<file path="src/rtl/control_sequencer.sv">
// Hardwired control unit: steps fetch plus one register-register ALU instruction
// through T0..T6 and decodes every datapath strobe from the state and the IR.
module control_sequencer #(
    parameter int NREGS   = 16,
    parameter int ALUOP_W = 4
) (
    input  logic               clock,
    input  logic               clear,
    input  logic [31:0]        ir,
    input  logic               stop,
    output logic [NREGS-1:0]   Rin,
    output logic [NREGS-1:0]   Rout,
    output logic               PCin,
    output logic               PCout,
    output logic               IncPC,
    output logic               MARin,
    output logic               MDRin,
    output logic               MDRout,
    output logic               Read,
    output logic               IRin,
    output logic               Yin,
    output logic               Zlowin,
    output logic               Zhighin,
    output logic               Zlowout,
    output logic               Zhighout,
    output logic               HIin,
    output logic               LOin,
    output logic [ALUOP_W-1:0] ALUop,
    output logic               ALU_MUL,
    output logic               ALU_DIV,
    output logic               run,
    output logic               instr_done
);

    // state  | meaning
    // RESET  | held by clear; all outputs low
    // T0     | fetch: PC to MAR, PC+1 into Z
    // T1     | fetch: Z to PC, memory read into MDR
    // T2     | fetch: MDR to IR
    // T3..T6 | execute steps selected by the opcode
    // HALT   | idle until clear
    typedef enum logic [3:0] {
        S_RESET, S_T0, S_T1, S_T2, S_T3, S_T4, S_T5, S_T6, S_HALT
    } state_t;

    typedef enum logic [2:0] {
        K_NOP, K_BIN, K_UNA, K_MUL, K_DIV, K_HALT
    } kind_t;

    state_t state, state_next;
    kind_t  kind;

    logic [4:0]         op;
    logic [3:0]         ra, rb, rc;
    logic [ALUOP_W-1:0] alu_code;
    logic [NREGS-1:0]   ra_hot, rb_hot, rc_hot;
    logic               done_step;
    logic               unused_ir;

    assign op        = ir[31:27];
    assign ra        = ir[26:23];
    assign rb        = ir[22:19];
    assign rc        = ir[18:15];
    assign unused_ir = ^ir[14:0];

    // Field values that name no register produce no strobe at all.
    function automatic logic [NREGS-1:0] reg_hot(input logic [3:0] f);
        logic [NREGS-1:0] r;
        r = '0;
        for (int i = 0; i < NREGS; i++) begin
            if (int'(f) == i) r[i] = 1'b1;
        end
        return r;
    endfunction

    assign ra_hot = reg_hot(ra);
    assign rb_hot = reg_hot(rb);
    assign rc_hot = reg_hot(rc);

    always_comb begin
        kind     = K_NOP;
        alu_code = '0;
        case (op)
            5'b00011: begin kind = K_BIN;  alu_code = ALUOP_W'(1);  end
            5'b00100: begin kind = K_BIN;  alu_code = ALUOP_W'(2);  end
            5'b00101: begin kind = K_BIN;  alu_code = ALUOP_W'(3);  end
            5'b00110: begin kind = K_BIN;  alu_code = ALUOP_W'(4);  end
            5'b00111: begin kind = K_BIN;  alu_code = ALUOP_W'(8);  end
            5'b01000: begin kind = K_BIN;  alu_code = ALUOP_W'(9);  end
            5'b01001: begin kind = K_BIN;  alu_code = ALUOP_W'(5);  end
            5'b01010: begin kind = K_BIN;  alu_code = ALUOP_W'(6);  end
            5'b01011: begin kind = K_BIN;  alu_code = ALUOP_W'(7);  end
            5'b10001: begin kind = K_UNA;  alu_code = ALUOP_W'(10); end
            5'b10010: begin kind = K_UNA;  alu_code = ALUOP_W'(11); end
            5'b01111: kind = K_MUL;
            5'b10000: kind = K_DIV;
            5'b11011: kind = K_HALT;
            default:  kind = K_NOP;
        endcase
    end

    always_comb begin
        done_step = 1'b0;
        case (state)
            S_T3:    done_step = (kind == K_NOP) || (kind == K_HALT);
            S_T4:    done_step = (kind == K_UNA);
            S_T5:    done_step = (kind == K_BIN);
            S_T6:    done_step = (kind == K_MUL) || (kind == K_DIV);
            default: done_step = 1'b0;
        endcase
    end

    always_ff @(posedge clock or negedge clear) begin
        if (!clear) state <= S_RESET;
        else        state <= state_next;
    end

    always_comb begin
        state_next = state;
        if (done_step) begin
            state_next = (kind == K_HALT || stop) ? S_HALT : S_T0;
        end else begin
            case (state)
                S_RESET: state_next = S_T0;
                S_T0:    state_next = S_T1;
                S_T1:    state_next = S_T2;
                S_T2:    state_next = S_T3;
                S_T3:    state_next = S_T4;
                S_T4:    state_next = S_T5;
                S_T5:    state_next = S_T6;
                S_T6:    state_next = S_T0;
                S_HALT:  state_next = S_HALT;
                default: state_next = S_RESET;
            endcase
        end
    end

    always_comb begin
        Rin        = '0;
        Rout       = '0;
        PCin       = 1'b0;
        PCout      = 1'b0;
        IncPC      = 1'b0;
        MARin      = 1'b0;
        MDRin      = 1'b0;
        MDRout     = 1'b0;
        Read       = 1'b0;
        IRin       = 1'b0;
        Yin        = 1'b0;
        Zlowin     = 1'b0;
        Zhighin    = 1'b0;
        Zlowout    = 1'b0;
        Zhighout   = 1'b0;
        HIin       = 1'b0;
        LOin       = 1'b0;
        ALUop      = '0;
        ALU_MUL    = 1'b0;
        ALU_DIV    = 1'b0;
        run        = 1'b0;
        instr_done = 1'b0;
        case (state)
            S_T0: begin
                run    = 1'b1;
                PCout  = 1'b1;
                MARin  = 1'b1;
                IncPC  = 1'b1;
                Zlowin = 1'b1;
            end
            S_T1: begin
                run     = 1'b1;
                Zlowout = 1'b1;
                PCin    = 1'b1;
                Read    = 1'b1;
                MDRin   = 1'b1;
            end
            S_T2: begin
                run    = 1'b1;
                MDRout = 1'b1;
                IRin   = 1'b1;
            end
            S_T3: begin
                run        = 1'b1;
                instr_done = done_step;
                case (kind)
                    K_BIN: begin
                        Rout = rb_hot;
                        Yin  = 1'b1;
                    end
                    K_UNA: begin
                        Rout   = rb_hot;
                        ALUop  = alu_code;
                        Zlowin = 1'b1;
                    end
                    K_MUL, K_DIV: begin
                        Rout = ra_hot;
                        Yin  = 1'b1;
                    end
                    default: ;
                endcase
            end
            S_T4: begin
                run        = 1'b1;
                instr_done = done_step;
                case (kind)
                    K_BIN: begin
                        Rout   = rc_hot;
                        ALUop  = alu_code;
                        Zlowin = 1'b1;
                    end
                    K_UNA: begin
                        Zlowout = 1'b1;
                        Rin     = ra_hot;
                    end
                    K_MUL, K_DIV: begin
                        Rout    = rb_hot;
                        ALU_MUL = (kind == K_MUL);
                        ALU_DIV = (kind == K_DIV);
                        Zlowin  = 1'b1;
                        Zhighin = 1'b1;
                    end
                    default: ;
                endcase
            end
            S_T5: begin
                run        = 1'b1;
                instr_done = done_step;
                case (kind)
                    K_BIN: begin
                        Zlowout = 1'b1;
                        Rin     = ra_hot;
                    end
                    K_MUL, K_DIV: begin
                        Zlowout = 1'b1;
                        LOin    = 1'b1;
                    end
                    default: ;
                endcase
            end
            S_T6: begin
                run        = 1'b1;
                instr_done = done_step;
                if (kind == K_MUL || kind == K_DIV) begin
                    Zhighout = 1'b1;
                    HIin     = 1'b1;
                end
            end
            default: ;
        endcase
    end

endmodule
</file>
<file path="config.mk">
export PLATFORM = asap7
export DESIGN_NAME = control_sequencer
export DESIGN_NICKNAME = d
export VERILOG_FILES = /design/src/rtl/control_sequencer.sv
export SDC_FILE = /design/constraint.sdc
export NUM_CORES = 1
export LEC_CHECK = 0
export BUFFER_PORTS_ARGS = -buffer_cell BUFx2_ASAP7_75t_R
export CORE_AREA = 1 1 8.9 9.1
export CORNER = WC
export DETAILED_ROUTE_END_ITERATION = 7
export DIE_AREA = 0 0 9.9 10.1
export HOLD_SLACK_MARGIN = 3.0
export SLEW_MARGIN = 20
export SYNTH_ARGS = -nofsm -noshare
export SYNTH_HDL_FRONTEND = slang
export SYNTH_SLANG_ARGS = --single-unit
</file>
<file path="constraint.sdc">
# times in ps, capacitances in fF
create_clock -name clock -period 700 [get_ports clock]
set_clock_uncertainty 20 [all_clocks]
set_input_delay 35 -clock clock [delete_from_list [all_inputs] [get_ports clock]]
set_output_delay 35 -clock clock [all_outputs]
set_load 10 [all_outputs]
</file>
# Yosys cells after proc, flatten, opt, wreduce, memory -nomap -nowiden
# Memory sizes are Yosys's and may differ from the RTL's.
# Index checks and enable logic that the tools add are counted.
[word_totals] n_memories=1 mem_bits_ro=64 regBits=4
[mem_list] memory="(no name shown)" words=16 word_bits=4 rd=1 rd_ports_with_merged_regs=0 write_ports=0 line_no="123" rtl="case (state)"
[op_classes] n_reduce_logical=14 eq_ne=71 n_mux=81
[ops] cell="case mux 16 bit (2 select lines)" n=4
[ops] cell="== test 4 bit (second input constant)" n=24
[ops] cell="two-way mux 1 bit" n=65
[ops] cell="== test 4 x 3 -> 1 bit (second input constant)" n=16
[ops] cell="case mux 4 bit (11 select lines)" n=1
[ops] cell="== test 4 x 2 -> 1 bit (second input constant)" n=8
[ops] cell="two-way mux 16 bit" n=2
[ops] cell="== test 5 x 4 -> 1 bit (second input constant)" n=5
[ops] cell="== test 5 x 3 -> 1 bit (second input constant)" n=4
[ops] cell="== test 5 bit (second input constant)" n=4
[ops] cell="== test 4 x 1 -> 1 bit (second input constant)" n=4
[ops] cell="two-way mux 4 bit" n=4
[ops] cell="case mux 3 bit (5 select lines)" n=1
[ops] cell="zero test 4 bit" n=3
[ops] cell="OR reduction 9 bit" n=1
[ops] cell="case mux 4 bit (2 select lines)" n=1
[ops] cell="OR reduction 7 bit" n=1
[ops] cell="== test 3 x 2 -> 1 bit (second input constant)" n=2
[ops] cell="== test 3 bit (second input constant)" n=2
[ops] cell="case mux 1 bit (3 select lines)" n=2
[ops] cell="OR reduction 2 bit" n=3
[ops] cell="== test 5 x 2 -> 1 bit (second input constant)" n=1
[ops] cell="case mux 1 bit (4 select lines)" n=1
[ops] cell="OR reduction 4 bit" n=1
[ops] cell="4 further kinds" n=6

# Longest topological paths before layout
[logic_depth] depth_word=7 depth_mapped=9 depth_no_buf=6

# Worst setup path after synthesis
# OpenSTA, ideal clock, no wires.
[synth_path] path_type="input -> output" start="input port ir[31]" end="output port Zlowout" path_stages=7 path_slack_ps=183.1 path_buffers=2 arrival_time_ps=461.9 path_cell_list="BUFx3 > INVx2 > OR5x1 > NAND2x1 > BUFx3 > AND3x1 > OR3x1"
[synth_via] elab_chain_cells=7 word_cells_on_any_way=25
[synth_lines] item="from (decl)" line_no="9" rtl="input logic [31:0] ir,"
[synth_lines] item="== test 5 x 4 -> 1 bit (tied with other cells)" line_no="83" rtl="case (op)"
[synth_lines] item="OR reduction 9 bit (no source line) or OR reduction 2 bit (tied branches)"
[synth_lines] item="case mux 3 bit (5 select lines) (*)" line_no="83"
[synth_lines] item="== test 3 x 1 -> 1 bit (tied with other cells)" line_no="227" rtl="case (kind)"
[synth_lines] item="OR reduction 3 bit (no source line)"
[synth_lines] item="two-way mux 1 bit" line_no="227"
[synth_lines] item="case mux 1 bit (3 select lines) (*)" line_no="161" rtl="case (state)"
[synth_lines] item="to (decl)" line_no="24" rtl="output logic Zlowout,"
# Every way passes the cells marked *; elsewhere a longest branch is shown, timed or not.

# Worst setup path in the final report
[layout_path] start="register state[0]" end="output port Rin[2]"
[layout_via] elab_chain_cells=2 word_cells_on_any_way=3
[layout_lines] item="from (decl)" line_no="50" rtl="state_t state, state_next;"
[layout_lines] item="from (signal assigned)" line_no="115" rtl="else state <= state_next;"
[layout_lines] item="== test 4 x 3 -> 1 bit" line_no="161"
[layout_lines] item="case mux 16 bit (2 select lines) (*)" line_no="161"
[layout_lines] item="to (decl)" line_no="11" rtl="output logic [NREGS-1:0] Rin,"
# Marks and branches as above.

==> flow_summary.toml <==
[timing]
tightest_slew_ps = 153.4
max_freq_ghz = 1.623
rsz0062_at_grt = "false"
slew_headroom_pct = 52.06
fin_tns_setup_ps = 0
finalSetupViolCount = 0
holdWs_ps = 24.48
hold_viol_final = 0
fin_crit_ps = 616.3
timing.final.crit_share_pct = 88.05
slew_viol_final = 0

[clock_network]
cts_setup_buffers = 0
cts_made_buffers = 3
cts_max_path_buffers = 2
h-tree-depth = 1
clk_pin_slew_ps = 15
cts.sinks = 4
ctsHoldBuffers = 3
cts_resized = 0
cts_tree = "built"
clock-root-buffer = "BUFx2"
insertion_delay_ps = 50

[route]
routedWlPerCell_um = 1.849
drt-total-wl_um = 601
ant_nets = 0
drtIter0Drc = 22
vias_per_cell = 6.954
first_pass_iters = 2
post-route-drc-count = 0
vias = 2260

[critical_path]
end_kind = "output port"
critPathMaxFanout = 13
critPathLaunchType = "register"
worst_ep_arrival_time_ps = 561
worstPathRequired_ps = 645
path_class = "register to output port"

[yosys]
avgSynthCellArea_um2 = 0.1015
yosys_most_used_dff = "DFFASRHQNx1"
synth_top_area_cell = "AND3x1"
synth_area_leaders = "AND3x1 12%, AND2x2 12%, AO32x1 10%, DFFASRHQNx1 7.3%, NOR2x1 6.3%"
ys_warn_count = 1
ys_ff_latch = 4
synth_top_cells_by_count = "29 x AND3x1, 28 x AND2x2, 18 x AO32x1, 16 x INVx1, 15 x NOR2x1"
synth_top_cell_area_share_pct = 12.19
async_reset_ff_share_pct = 100.0
yosysMostFrequentCell = "AND3x1"
synth.cell_area_um2 = 20.81
synth_cell_types = 34
ys_seq_area_share_pct = 7.288
netlist_instances = 205

[placed_design]
dp_hpwl_um = 491.8
io_buffers = 74
place.gp.congestion = 0.5495

[floorplanning]
dieArea_um2 = 99.99
die_x_um = 9.900
die_y_um = 10.10
io_pins = 90
placementRows = 29
start_util_pct = 33.94
core_region_area_um2 = 61.31

[global_route]
grt_max_degree = 17
gr-total-overflow = 0
grtUsageTotal_pct = 7.008
grt_pass1_vias = 2083
grt_pass1_wl_um = 935

[min_path]
hold_class = "input port to async pin"

[power_and_ir_drop]
power_leakage_nw = 382.9
finalPower_mw = 0.1031
ir_worst_vdd_uv = 1354
power_density_nw_per_um2 = 3890

[layout]
nNetsFinal = 304
postLayoutCoreUtil_pct = 43.23
reg.largest.list = "state: 4 flops"
syn_to_final_growth_pct = 27.40
num_antenna_cells = 0
drive_gt1_share_pct = 49.81
largest-register = "state"
largest_register_ffs = 4

[flow_run]
drv_cap = 0

[outcome]
status = "finished clean"
## cells in the final DEF, fill, tap and decap left out, drive strengths merged
master,synthesis,final
AO33,2,2
OR5,1,1
OR3,7,7
OR4,4,4
AND3,29,29
AO222,6,6
AO32,18,18
OA21,4,4
NAND2,5,5
OAI21,2,2
OA22,1,1
INV,19,19
NOR2,15,15
AO221,2,2
OA211,5,5
TIEHI,1,4
XOR2,1,1
XNOR2,2,2
DFFASRHQN,4,4
AOI21,3,3
AO31,1,1
AOI211,1,1
BUF,22,81
AND5,2,2
AND2,28,28
AND4,6,6
AO21,14,14
## path summary, 6_finish.rpt
path,start,endpoint,slack (ps),cells past startpoint
min reg2reg,state[3],state[2],115,1
max reg2reg,state[0],state[1],198,5
min in group clock,stop,state[0],28,4
max,state[0],Rin[2],84,6
min,clear,state[1],24,4
max in group asynchronous,clear,state[0],617,4
## logic make-up after synthesis
kind of cell	synth area share [%]
compound gates	34.06
xor+xnor	2.383
flops	7.288
simple gates	41.91
buf+inv	14.16
other cells	0.2102
## critical path, stage by stage, from the launching register on
cell         delay, ps
DFFASRHQNx1        117
INVx1               45
AND4x1             102
AO32x1              77
BUFx2               61
AND3x1              48
BUFx2               59
## metrics by stage
| step | cells | setup slack, ps | cell area, um^2 |
|---|---|---|---|
| finish | 325 | 83.67 | 26.51 |
| global route | 325 | 54.63 | 26.51 |
| CTS | 325 | 81.68 | 26.51 |
| detailed placement | 319 | 138.2 | 26.07 |
| global placement | 319 | 137.0 | 26.07 |
| floorplan | 208 | 183.1 | 20.94 |
## area by class of cell
type,count,area (um^2)
Timing Repair Buffer,78,5.686
Multi-Input combinational cell,159,16.30
Clock buffer,3,0.2187
Sequential cell,4,1.516
Tap cell,58,1.691
Fill cell,377,34.80
Tie cell,4,0.1750
Inverter,19,0.9185
## power breakdown
group,internal (mW),switching (mW),leakage [nW]
clock,0.00335,0.00199,2.83
sequential,0.00873,0.00483,9.02
combinational,0.0262,0.0576,371
total,0.0383,0.0644,383
## routing by layer
layer	vias to the layer above	wire length [um]	global-route usage [%]
M6	0	0	0
M4	39	76	2.230
M3	183	269	13.69
M7	-	0	0
M1	888	-	-
M5	0	33	2.675
M2	1150	221	15.53
Note: power is estimated with default switching activity, not from simulation.
